--- src/rtl/cpu4_uart_tx.sv ---
// Memory-mapped UART transmitter for the cpu4 core: a 4-entry byte FIFO written through
// TXDATA, a STATUS register read with one-cycle latency, and an 8N1 serializer.
module cpu4_uart_tx #(
  parameter int unsigned CLKS_PER_BIT = 16,
  parameter logic [31:0] BASE_ADDR    = 32'h0000_0F00
) (
  input  logic        clk,
  input  logic        reset,
  input  logic [31:0] dataadr,
  input  logic [31:0] writedata,
  input  logic        memwrite,
  output logic [31:0] readdata,
  output logic        txd,
  output logic        tx_busy
);

  typedef enum logic [1:0] {StIdle, StStart, StData, StStop} state_e;

  localparam logic [29:0] TxWord  = BASE_ADDR[31:2];
  localparam logic [29:0] StWord  = TxWord + 30'd1;
  localparam logic [15:0] LastCnt = 16'(CLKS_PER_BIT - 1);

  // Byte lanes and word-offset bits that the register map never looks at.
  logic unused_bits;
  assign unused_bits = ^{dataadr[1:0], writedata[31:8]};

  logic sel_tx, sel_st, st_addr;
  assign st_addr = (dataadr[31:2] == StWord);
  assign sel_tx  = memwrite & (dataadr[31:2] == TxWord);
  assign sel_st  = memwrite & st_addr;

  logic [7:0] fifo_q [4];
  logic [1:0] wr_ptr_q, rd_ptr_q;
  logic [2:0] count_q, count_d;
  logic       ovf_q, ovf_d;
  logic       full, empty, push, pop;
  logic [7:0] head;

  assign full  = (count_q == 3'd4);
  assign empty = (count_q == 3'd0);
  assign head  = fifo_q[rd_ptr_q];
  // A pop in the same cycle frees the slot, so a store to a full FIFO still lands.
  assign push  = sel_tx & (~full | pop);

  always_comb begin
    count_d = count_q;
    case ({push, pop})
      2'b10:   count_d = count_q + 3'd1;
      2'b01:   count_d = count_q - 3'd1;
      default: count_d = count_q;
    endcase
  end

  always_comb begin
    ovf_d = ovf_q;
    if (sel_tx && full && !pop) begin
      ovf_d = 1'b1;
    end else if (sel_st) begin
      ovf_d = 1'b0;
    end
  end

  always_ff @(posedge clk) begin
    if (push) begin
      fifo_q[wr_ptr_q] <= writedata[7:0];
    end
  end

  always_ff @(posedge clk) begin
    if (reset) begin
      wr_ptr_q <= 2'd0;
      rd_ptr_q <= 2'd0;
      count_q  <= 3'd0;
      ovf_q    <= 1'b0;
    end else begin
      if (push) wr_ptr_q <= wr_ptr_q + 2'd1;
      if (pop)  rd_ptr_q <= rd_ptr_q + 2'd1;
      count_q <= count_d;
      ovf_q   <= ovf_d;
    end
  end

  state_e      state_q, state_d;
  logic [15:0] bit_cnt_q, bit_cnt_d;
  logic [2:0]  bit_idx_q, bit_idx_d;
  logic [7:0]  shift_q, shift_d;
  logic        txd_q, txd_d;
  logic        cnt_last;

  assign cnt_last = (bit_cnt_q == LastCnt);

  always_comb begin
    state_d   = state_q;
    bit_cnt_d = bit_cnt_q;
    bit_idx_d = bit_idx_q;
    shift_d   = shift_q;
    txd_d     = txd_q;
    pop       = 1'b0;
    case (state_q)
      StIdle: begin
        txd_d = 1'b1;
        if (!empty) begin
          pop       = 1'b1;
          shift_d   = head;
          state_d   = StStart;
          bit_cnt_d = 16'd0;
          txd_d     = 1'b0;
        end
      end
      StStart: begin
        if (cnt_last) begin
          bit_cnt_d = 16'd0;
          bit_idx_d = 3'd0;
          state_d   = StData;
          txd_d     = shift_q[0];
        end else begin
          bit_cnt_d = bit_cnt_q + 16'd1;
        end
      end
      StData: begin
        if (cnt_last) begin
          bit_cnt_d = 16'd0;
          if (bit_idx_q == 3'd7) begin
            state_d = StStop;
            txd_d   = 1'b1;
          end else begin
            bit_idx_d = bit_idx_q + 3'd1;
            txd_d     = shift_q[bit_idx_q + 3'd1];
          end
        end else begin
          bit_cnt_d = bit_cnt_q + 16'd1;
        end
      end
      StStop: begin
        if (cnt_last) begin
          bit_cnt_d = 16'd0;
          // Chain straight into the next start bit so queued bytes leave gap-free.
          if (!empty) begin
            pop     = 1'b1;
            shift_d = head;
            state_d = StStart;
            txd_d   = 1'b0;
          end else begin
            state_d = StIdle;
            txd_d   = 1'b1;
          end
        end else begin
          bit_cnt_d = bit_cnt_q + 16'd1;
        end
      end
      default: begin
        state_d = StIdle;
        txd_d   = 1'b1;
      end
    endcase
  end

  always_ff @(posedge clk) begin
    if (reset) begin
      state_q   <= StIdle;
      bit_cnt_q <= 16'd0;
      bit_idx_q <= 3'd0;
      shift_q   <= 8'd0;
      txd_q     <= 1'b1;
    end else begin
      state_q   <= state_d;
      bit_cnt_q <= bit_cnt_d;
      bit_idx_q <= bit_idx_d;
      shift_q   <= shift_d;
      txd_q     <= txd_d;
    end
  end

  logic [31:0] status, readdata_q, readdata_d;

  assign status     = {25'd0, count_q, empty, ovf_q, full, (state_q != StIdle)};
  assign readdata_d = st_addr ? status : 32'd0;

  always_ff @(posedge clk) begin
    if (reset) begin
      readdata_q <= 32'd0;
    end else begin
      readdata_q <= readdata_d;
    end
  end

  assign readdata = readdata_q;
  assign txd      = txd_q;
  assign tx_busy  = (state_q != StIdle);

endmodule
--- config.mk ---
export PLATFORM = ihp-sg13g2
export DESIGN_NAME = cpu4_uart_tx
export DESIGN_NICKNAME = d
export VERILOG_FILES = /design/src/rtl/cpu4_uart_tx.sv
export SDC_FILE = /design/constraint.sdc
export NUM_CORES = 1
export LEC_CHECK = 0
export ABC_AREA = 1
export BUFFER_PORTS_ARGS = -buffer_cell sg13g2_buf_4
export CORE_MARGIN = 20
export CORE_UTILIZATION = 59
export DETAILED_ROUTE_END_ITERATION = 10
export GPL_TIMING_DRIVEN = 0
export PLACE_DENSITY_LB_ADDON = 0.15
export SLEW_MARGIN = 20
export SYNTH_ARGS = -nofsm -noshare
export SYNTH_HDL_FRONTEND = slang
export SYNTH_SLANG_ARGS = --single-unit
--- constraint.sdc ---
create_clock -name clk -period 3.2 [get_ports clk]
set_input_delay 0.96 -clock clk [delete_from_list [all_inputs] [get_ports clk]]
set_output_delay 0.96 -clock clk [all_outputs]
set_load 0.01 [all_outputs]
==> run summary, run 1 <==
Final period util - 0.7549
Syn Inst Count - 477
Delay of the slowest critical-path stage - 0.33 ns
Clock Root Buffer - buf_4
Synth Register Bits - 79
Leakage power - 0.2046 uW
Clock slew at reported path FFs - 0.03 ns
Post-CTS Hold Fix Bufs - 0
Crit-path slowest cell - nor2_1
Outcome - complete, but fails checks
Tmin final - 2.416 ns
Worst setup SP type - flip-flop
Pin count of the biggest net entering global routing - 17
Hold crit path type - flip-flop to flip-flop
Die Y - 150.9 microns
Clock Sinks - 79
Htree depth - 4
CTS Buffer Depth - 2
Register area share after synthesis - 0.5338
Drt drc - 0
Worst slack, placed - 0.5685 ns
DRT antenna net count - 0
Row count - 28
Reg2Reg Setup Slack - 1.14 ns
Initial antenna violation count - 0
PwrDens - 221.4 nW/um^2
Via Count - 3605
GRT overflow - 0
Fin Setup TNS - 0 ns
Peak supply drop - 3961 uV
Worst Path Max Fanout - 8
I/O pins - 101
Vias per inst - 5.479
RSZ-0062 raised after global routing - false
Std-Cell Core Area - 11680 sq um
Pins Over Slew Limit - 0
Placer Congestion - 0.4952
Num CTS Buffers - 17
N_taps - 0
Synth-to-Final Area Change - 26.60%
Most frequent cells in the layout - 79 x dfrbpq_1, 79 x tiehi, 66 x nand2_1
Antenna diodes - 0
Die area - 22760 sq um
Clock skew - 0.004375 ns
Final wirelength - 14110 microns
Setup CP Type - flip-flop to primary output
Initial Util - 0.6205
Ys flop type - dfrbpq_1
Detailed Place HPWL - 11250 microns
Wire length per cell - 21.45 microns
Syn Std Cell Area - 7250 sq um
Die X - 150.9 microns
Vias in the first global route - 3645
RR Endpoint - fifo_q[2][5]
Hold depth - 2
Setup bufs post-CTS - 0
Pint - 1746 uW
Failing checks - fanout limit
FF-to-FF path depth - 12
CP Data Required Time - 2.24 ns
Top Family by Delay on Critical Path - buffers and inverters
WHS Endpoint - readdata[2]
Final WS setup - 0.7844 ns
Final setup vio count - 0
Clock share of power - 0.308
Sw frac - 0.1410
Drt first-iter violations - 239
Reg2reg start - bit_cnt_q[12]
Max-fanout violation count - 1
Fmax - 414.0 MHz
Drt pass-1 iters - 4
Crit-path most repeated cell - buf_1
CTS tree - done
Relative slew margins - 0.8498
Hold_sp - ovf_q
Count of maximum capacitance violations - 0
CP arrival - 1.46 ns
Final #Nets - 726
Global-route wire length before repair - 22590 microns
Combinational share of power - 0.033
Worst Hold Slack - 0.2782 ns
Fillcell total - 507
Post-CTS sizing - 0
Worst-Skew Late Latency - 0.33 ns
Worst Tran Pin Value - 0.3765 ns
Seq pwr share - 0.659
WP depth - 5
CP bufs+invs - 4
Synth cell types - 30
Layout cell share with drive strength beyond 1 - 0.1185
Endpoints failing hold - 0
Overall Global Routing Usage - 0.08958
Crit-path cells - nor2_1 > inv_1 > buf_1 > buf_1 > buf_4
Port bufs - 48
Yosys warns - 1
Worst setup EP type - primary output
Tot Pwr - 2032 uW
Syn avg cell area - 15.20 sq um
Psw - 286.5 uW
[state kept, by name, summed over array words and instances, names as in the netlist, named ones only]
register   flops
state_q        2
bit_cnt_q     16
ovf_q          1
shift_q        8
fifo_q        32
txd            1
rd_ptr_q       2
readdata       7
count_q        3
wr_ptr_q       2
bit_idx_q      3
[final cells by class]
type                    count  area, sq um  area share
multi-input cells         299         2716      0.2959
tie cells                 104        754.8     0.08223
clock inverters             1        5.443   0.0005930
inverters                  55        301.2     0.03281
flip-flops and latches     79         3870      0.4216
repair buffers             61        791.1     0.08618
clock buffers              17        391.9     0.04270
plain buffers              42        348.4     0.03795
[metal layers]
layer | share of wire | vias to the layer above | wire (microns) | global-route usage
Metal1 | - | 1885 | - | -
Metal2 | 0.57 | 1579 | 8087 | 0.2557
Metal3 | 0.36 | 141 | 5144 | 0.1161
Metal4 | 0.062 | 0 | 879 | 0.003700
Metal5 | 0 | - | 0 | 0
[power by group through the flow]
stage	sequential [uW]	combinational [uW]	clock [uW]
after floorplan	1350	32.4	0
after global placement	1350	61.0	0
after detailed placement	1350	63.7	0
after CTS	1340	63.7	638
after global routing	1340	76.3	672
final	1340	68.0	626
[cells by family after synthesis]
group,count (synthesis),share of synthesized area
AO/OA/AOI/OAI,115,0.1508
XOR/XNOR,2,0.004004
buffers and inverters,97,0.08960
flip-flops,79,0.5338
multiplexers,8,0.02002
other,2,0.002002
AND/OR/NAND/NOR,174,0.1997
[synth_stat cells (3+ instances only)]
master	number	area, sq um
dfrbpq_1	79	3870
nand2_1	66	479.0
o21ai_1	55	499.0
inv_1	54	293.9
a21oi_1	38	344.7
nor2_1	38	275.8
buf_1	35	254.0
a22oi_1	18	195.3
nand2b_1	16	145.2
nand3_1	15	136.1
nor3_1	11	99.79
nor4_1	9	97.98
mux2_1	8	145.2
nand4_1	5	54.43
nor2b_1	5	45.36
buf_2	3	27.22
buf_4	3	43.55
nor3_2	3	48.99
[how the worst max path moves through the flow]
stage | start | endpoint | slack (ns)
6_report | state_q[0] | tx_busy | 0.78
5_1_grt | state_q[0] | tx_busy | 0.64
4_1_cts | state_q[0] | tx_busy | 0.75
3_5_place_dp | dataadr[24] | fifo_q[2][1] | 0.57
3_3_place_gp | dataadr[28] | fifo_q[2][6] | 0.85
2_1_floorplan | dataadr[12] | fifo_q[0][0] | 1.12
[stage by stage]
stage               cell area, sq um  utilization  instances
floorplan                       7991            -        579
global placement                8687       0.7435        627
detailed placement              8782       0.7516        640
CTS                             9179       0.7856        658
global route                    9179       0.7856        658
finish                          9179       0.7856        658
[worst register-to-register path: stages, from the launching register on]
cell	delay (ns)
dfrbpq_1	0.20
nor4_1	0.28
nand4_1	0.31
nand2_1	0.10
nand2_1	0.15
nand2b_1	0.08
nand2_1	0.09
inv_1	0.08
nand3_1	0.09
buf_2	0.14
buf_4	0.11
buf_1	0.17
o21ai_1	0.12
Power figures use the tool's default switching activity.
==> inputs of run 2 (changes only) <==
--- a/config.mk
+++ b/config.mk
@@ -8,7 +8,7 @@
 export ABC_AREA = 1
 export BUFFER_PORTS_ARGS = -buffer_cell sg13g2_buf_4
 export CORE_MARGIN = 20
-export CORE_UTILIZATION = 59
+export CORE_UTILIZATION = 54
 export DETAILED_ROUTE_END_ITERATION = 10
 export GPL_TIMING_DRIVEN = 0
 export PLACE_DENSITY_LB_ADDON = 0.15
==> constraint.sdc (replaced) <==
create_clock -name clk -period 2.45 [get_ports clk]
set_input_delay 0.735 -clock clk [delete_from_list [all_inputs] [get_ports clk]]
set_output_delay 0.735 -clock clk [all_outputs]
set_load 0.01 [all_outputs]
==> run 2 against run 1 <==
Against the previous run: the flow still finishes with violations (fanout limit); clock skew about the same; first-iteration DRC count down 4.6%; critical path depth unchanged; wire length down 3.1%; final area unchanged; total power up 31%; cell count unchanged; sequential power up 31%; largest cell class unchanged; largest power group unchanged.
==> run summary, run 2 (synthesis gave the netlist of run 1 again) <==
Drt first-iter violations - 228 (-4.6%)
Fmax - 459.4 MHz
Worst setup SP type - flip-flop
CTS tree - done
Placed cell count - 640 (unchanged)
Htree depth - 4 (unchanged)
Die area - 24300 sq um (+6.8%)
Post-CTS Hold Fix Bufs - 0 (unchanged)
Global-route wire length before repair - 21990 microns (-2.6%)
Relative slew margins - 0.8456 (-0.004249)
Clock Sinks - 79 (unchanged)
RR Endpoint - fifo_q[2][7]
Overall Global Routing Usage - 0.07994 (-0.009642)
Setup bufs post-CTS - 0 (unchanged)
Max-fanout violation count - 1 (unchanged)
Fin Setup TNS - 0 ns (unchanged)
N_taps - 0 (unchanged)
Hold crit path type - flip-flop to flip-flop
Count of maximum capacitance violations - 0 (unchanged)
Initial antenna violation count - 0 (unchanged)
Post-CTS sizing - 0 (unchanged)
Most frequent cells in the layout - 79 x dfrbpq_1, 79 x tiehi, 66 x nand2_1
Pins Over Slew Limit - 0 (unchanged)
GRT overflow - 0 (unchanged)
Worst-Skew Late Latency - 0.33 ns (about the same)
Endpoints failing hold - 0 (unchanged)
CP arrival - 1.44 ns (-0.02 ns)
CP Data Required Time - 1.71 ns (-0.53 ns)
Crit-path most repeated cell - buf_1
Port bufs - 48 (unchanged)
Worst Tran Pin Value - 0.3872 ns (+0.01065 ns)
Clock Root Buffer - buf_4
Clock skew - 0.004325 ns (-0.00004985 ns)
Largest regs - fifo_q: 32 flops, bit_cnt_q: 16 flops, shift_q: 8 flops
Drt drc - 0 (unchanged)
Initial Util - 0.5718 (-0.04874)
Layout cell share with drive strength beyond 1 - 0.1185 (unchanged)
Delay of the slowest critical-path stage - 0.33 ns (about the same)
Fillcell total - 587 (+16%)
Via Count - 3496 (-3.0%)
Hold depth - 2 (unchanged)
Worst Path Max Fanout - 8 (unchanged)
Worst setup EP type - primary output
Outcome - complete, but fails checks
Failing checks - fanout limit
Final cell count without fillers - 658 (unchanged)
Max reg flops - 32 (unchanged)
Worst Hold Slack - 0.2911 ns (+0.01285 ns)
PwrDens - 289.0 nW/um^2 (+31%)
CTS Buffer Depth - 2 (unchanged)
FF-to-FF path depth - 12 (unchanged)
Std-Cell Core Area - 12680 sq um (+8.5%)
Row count - 29 (+3.6%)
Final WS setup - 0.2734 ns (-0.5110 ns)
Vias in the first global route - 3518 (-3.5%)
RSZ-0062 raised after global routing - false
Die X - 155.9 microns (+3.3%)
Num CTS Buffers - 17 (unchanged)
Synth-to-Final Area Change - 26.60% (unchanged)
Wire length per cell - 20.78 microns (-3.1%)
Final period util - 0.8884
Final #Nets - 726 (unchanged)
Worst slack, placed - 0.09678 ns (-0.4717 ns)
Die Y - 155.9 microns (+3.3%)
Peak supply drop - 6718 uV (+70%)
Tmin final - 2.177 ns
DRT antenna net count - 0 (unchanged)
Crit-path cells - nor2_1 > inv_1 > buf_1 > buf_1 > buf_4
Most flop-heavy register - fifo_q
I/O pins - 101 (unchanged)
Final wirelength - 13670 microns (-3.1%)
Final setup vio count - 0 (unchanged)
Crit-path slowest cell - nor2_1
Reg2reg start - bit_cnt_q[14]
Reg2Reg Setup Slack - 0.37 ns (-0.77 ns)
Antenna diodes - 0 (unchanged)
End point of the critical path - tx_busy
Tot Pwr - 2653 uW (+31%)
Vias per inst - 5.313 (-3.0%)
Placer Congestion - 0.4977 (+0.50%)
Pin count of the biggest net entering global routing - 17 (unchanged)
Leakage power - 0.2683 uW (+31%)
Drt pass-1 iters - 4 (unchanged)
Critical path startpoint - state_q[0]
Setup CP Type - flip-flop to primary output
Clock slew at reported path FFs - 0.03 ns (about the same)
Detailed Place HPWL - 10990 microns (-2.3%)
run 2: cell counts in the layout (fill, tap and decap cells not counted):
No cell type changed its count.
run 2: layer usage:
metal   up-vias  GRT usage  part of all wire  wire length (microns)
Metal1     1886          -                 -                      -
Metal2     1506     0.2255              0.60                   8149
Metal3      104     0.1071              0.36                   4906
Metal4        0   0.001901             0.045                    616
Metal5        -          0                 0                      0
run 2: critical path, delay by kind of cell (launching register included):
kind	cells	cell delay, ns
buffers and inverters	4	0.55
flip-flops	1	0.23
AND/OR/NAND/NOR	1	0.33
run 2: stage by stage:
step	utilization	cell area [sq um]
CTS	0.7239	9179
global route	0.7239	9179
global placement	0.6851	8687
floorplan	-	7991
finish	0.7239	9179
detailed placement	0.6925	8782
run 2: worst min-delay path by stage:
| stage | from | to | slack [ns] |
|---|---|---|---|
| detailed placement | fifo_q[2][0] | fifo_q[2][0] | 0.28 |
| global placement | fifo_q[0][5] | fifo_q[0][5] | 0.28 |
| floorplan | ovf_q | readdata[2] | 0.25 |
| finish | fifo_q[0][3] | fifo_q[0][3] | 0.29 |
| global route | fifo_q[1][1] | fifo_q[1][1] | 0.30 |
| CTS | fifo_q[2][0] | fifo_q[2][0] | 0.29 |
run 2: layout make-up:
type	count	area (sq um)	share of cell area
Inverter	55	301.2	0.03281
Multi-Input combinational cell	299	2716	0.2959
Sequential cell	79	3870	0.4216
Clock inverter	1	5.443	0.0005930
Buffer	42	348.4	0.03795
Clock buffer	17	391.9	0.04270
Tie cell	104	754.8	0.08223
Timing Repair Buffer	61	791.1	0.08618
run 2: report_power, final:
part           internal, uW  switching [uW]  total (uW)
combinational          41.6            46.6        88.3
clock                   493             325         817
sequential             1750            2.19        1750
==> inputs of run 3 (changes only) <==
--- a/config.mk
+++ b/config.mk
@@ -6,10 +6,10 @@
 export NUM_CORES = 1
 export LEC_CHECK = 0
 export ABC_AREA = 1
-export BUFFER_PORTS_ARGS = -buffer_cell sg13g2_buf_4
 export CORE_MARGIN = 20
-export CORE_UTILIZATION = 54
+export CORE_UTILIZATION = 62
 export DETAILED_ROUTE_END_ITERATION = 10
+export DONT_BUFFER_PORTS = 1
 export GPL_TIMING_DRIVEN = 0
 export PLACE_DENSITY_LB_ADDON = 0.15
 export SLEW_MARGIN = 20
==> run 3 against run 2 <==
Against the previous run: the flow still finishes with violations (fanout limit); setup slack improved by 0.088 ns; wire length shrank 2.2%; sequential share of layout area is 3.5 points higher; final area down 7.6%.
==> run summary, run 3 (synthesis gave the netlist of run 1 again) <==
Final WS setup - 0.3618 ns (+0.08841 ns)
Reg2Reg Setup Slack - 0.36 ns (about the same)
Drt drc - 0 (unchanged)
Outcome - complete, but fails checks
Placer Congestion - 0.5144 (+3.4%)
Post-CTS Hold Fix Bufs - 0 (unchanged)
Synth-to-Final Area Change - 16.99%
Worst slack, placed - 0.1639 ns (+0.06716 ns)
FF-to-FF path depth - 12 (unchanged)
Vias per inst - 5.639 (+6.1%)
Die Y - 148.1 microns (-5.0%)
Critical path startpoint - bit_cnt_q[12]
Max-fanout violation count - 1 (unchanged)
Drt first-iter violations - 267 (+17%)
GRT overflow - 0 (unchanged)
Vias in the first global route - 3340 (-5.1%)
Tmin final - 2.088 ns (-0.08841 ns)
Global-route wire length before repair - 20920 microns (-4.8%)
CTS Buffer Depth - 2 (unchanged)
Fmax - 478.9 MHz (+4.2%)
Detailed Place HPWL - 10520 microns (-4.3%)
Most flop-heavy register - fifo_q
Final period util - 0.8523 (-0.03608)
Clock skew - 0.003395 ns (-0.0009294 ns)
Peak supply drop - 3512 uV (-48%)
Overall Global Routing Usage - 0.08610 (+0.006163)
Worst setup EP type - flip-flop
Final #Nets - 678 (-6.6%)
Wire length per cell - 21.91 microns (+5.5%)
CP Data Required Time - 2.65 ns (+0.94 ns)
Clock Sinks - 79 (unchanged)
Num CTS Buffers - 17 (unchanged)
Setup bufs post-CTS - 0 (unchanged)
Failing checks - fanout limit
WHS Endpoint - readdata[2]
Port bufs - 0 (-100%)
Seq pwr share - 0.667 (+0.008)
I/O pins - 101 (unchanged)
N_taps - 0 (unchanged)
Row count - 27 (-6.9%)
Hold depth - 2 (unchanged)
WL Metal2 - 7553 microns (-7.3%)
Via Count - 3440 (-1.6%)
Relative slew margins - 0.8402 (-0.005390)
Fin Setup TNS - 0 ns (unchanged)
Die X - 148.1 microns (-5.0%)
Leakage power - 0.1964 uW (-27%)
RR Endpoint - fifo_q[1][2]
Worst Path Max Fanout - 8 (unchanged)
Combinational share of power - 0.021 (-0.012)
Worst setup SP type - flip-flop
Post-CTS sizing - 0 (unchanged)
Clock share of power - 0.312 (+0.004)
Initial Util - 0.6607 (+0.08896)
Final setup vio count - 0 (unchanged)
Hold_sp - ovf_q
Initial antenna violation count - 0 (unchanged)
CTS tree - done
Metal4 WL - 994 microns (+61%)
Setup CP Type - flip-flop to flip-flop
Metal3 routed WL - 4807 microns (-2.0%)
Worst Tran Pin Value - 0.4007 ns (+0.01351 ns)
CP arrival - 2.29 ns (+0.85 ns)
Std-Cell Core Area - 10970 sq um (-13%)
Worst Hold Slack - 0.2862 ns (-0.004831 ns)
Count of maximum capacitance violations - 0 (unchanged)
Reg2reg start - bit_cnt_q[12]
Psw - 369.1 uW (-1.1%)
Max reg flops - 32 (unchanged)
Pin count of the biggest net entering global routing - 17 (unchanged)
Endpoints failing hold - 0 (unchanged)
RSZ-0062 raised after global routing - false
Sw frac - 0.1409 (about the same)
Clock slew at reported path FFs - 0.03 ns (about the same)
Top sig layer - Metal5
Clock Root Buffer - buf_4
Die area - 21950 sq um (-9.7%)
Pint - 2251 uW (-1.2%)
Layout cell share with drive strength beyond 1 - 0.04918 (-0.06936)
Antenna diodes - 0 (unchanged)
Most frequent cells in the layout - 79 x dfrbpq_1, 79 x tiehi, 66 x nand2_1
Pins Over Slew Limit - 0 (unchanged)
Drt pass-1 iters - 5 (+1)
Worst-Skew Late Latency - 0.34 ns (about the same)
Htree depth - 4 (unchanged)
DRT antenna net count - 0 (unchanged)
Largest regs - fifo_q: 32 flops, bit_cnt_q: 16 flops, shift_q: 8 flops
PwrDens - 308.9 nW/um^2 (+6.9%)
Final wirelength - 13370 microns (-2.2%)
Hold crit path type - flip-flop to flip-flop
-- run 3: per-layer routing --
metal	up-vias	global-route usage
Metal5	-	0
Metal4	4	0.005961
Metal1	1787	-
Metal2	1481	0.2429
Metal3	168	0.1130
-- run 3: layout make-up --
type / instances / area, sq um
Inverter: 55 / 301.2
Clock inverter: 1 / 5.443
Timing Repair Buffer: 13 / 94.35
Buffer: 42 / 348.4
Clock buffer: 17 / 391.9
Sequential cell: 79 / 3870
Multi-Input combinational cell: 299 / 2716
Tie cell: 104 / 754.8
Fill cell: 465 / 2491
-- run 3: worst max path at each step --
stage | end
after global routing | fifo_q[2][7]
after CTS | fifo_q[1][1]
after detailed placement | fifo_q[2][5]
after global placement | fifo_q[2][6]
final | fifo_q[1][2]
after floorplan | fifo_q[0][0]
-- run 3: power groups by stage --
| stage | Combinational (uW) | Sequential [uW] | Clock [uW] |
|---|---|---|---|
| global placement | 46.7 | 1770 | 0 |
| floorplan | 42.3 | 1770 | 0 |
| finish | 54.7 | 1750 | 819 |
| detailed placement | 49.1 | 1770 | 0 |
| CTS | 49.2 | 1750 | 830 |
| global route | 64.0 | 1750 | 875 |
-- run 3: stage by stage --
step                total power (uW)  utilization  instance area [sq um]  std cells
floorplan                       1808            -                   7991        579
global placement                1812       0.7282                   7991        579
detailed placement              1815       0.7368                   8085        592
CTS                             2627       0.7730                   8482        610
global route                    2686       0.7730                   8482        610
finish                          2621       0.7730                   8482        610
-- run 3: worst max-delay path: stages, from the launching register on --
cell and delay, ns:
dfrbpq_1 0.20, nor4_1 0.30, nand4_1 0.33, nand2_1 0.10, nand2_1 0.14, nand2b_1 0.09
inv_1 0.06, nor2b_1 0.10, nand3_1 0.10, buf_2 0.14, buf_4 0.10, buf_1 0.16
o21ai_1 0.12
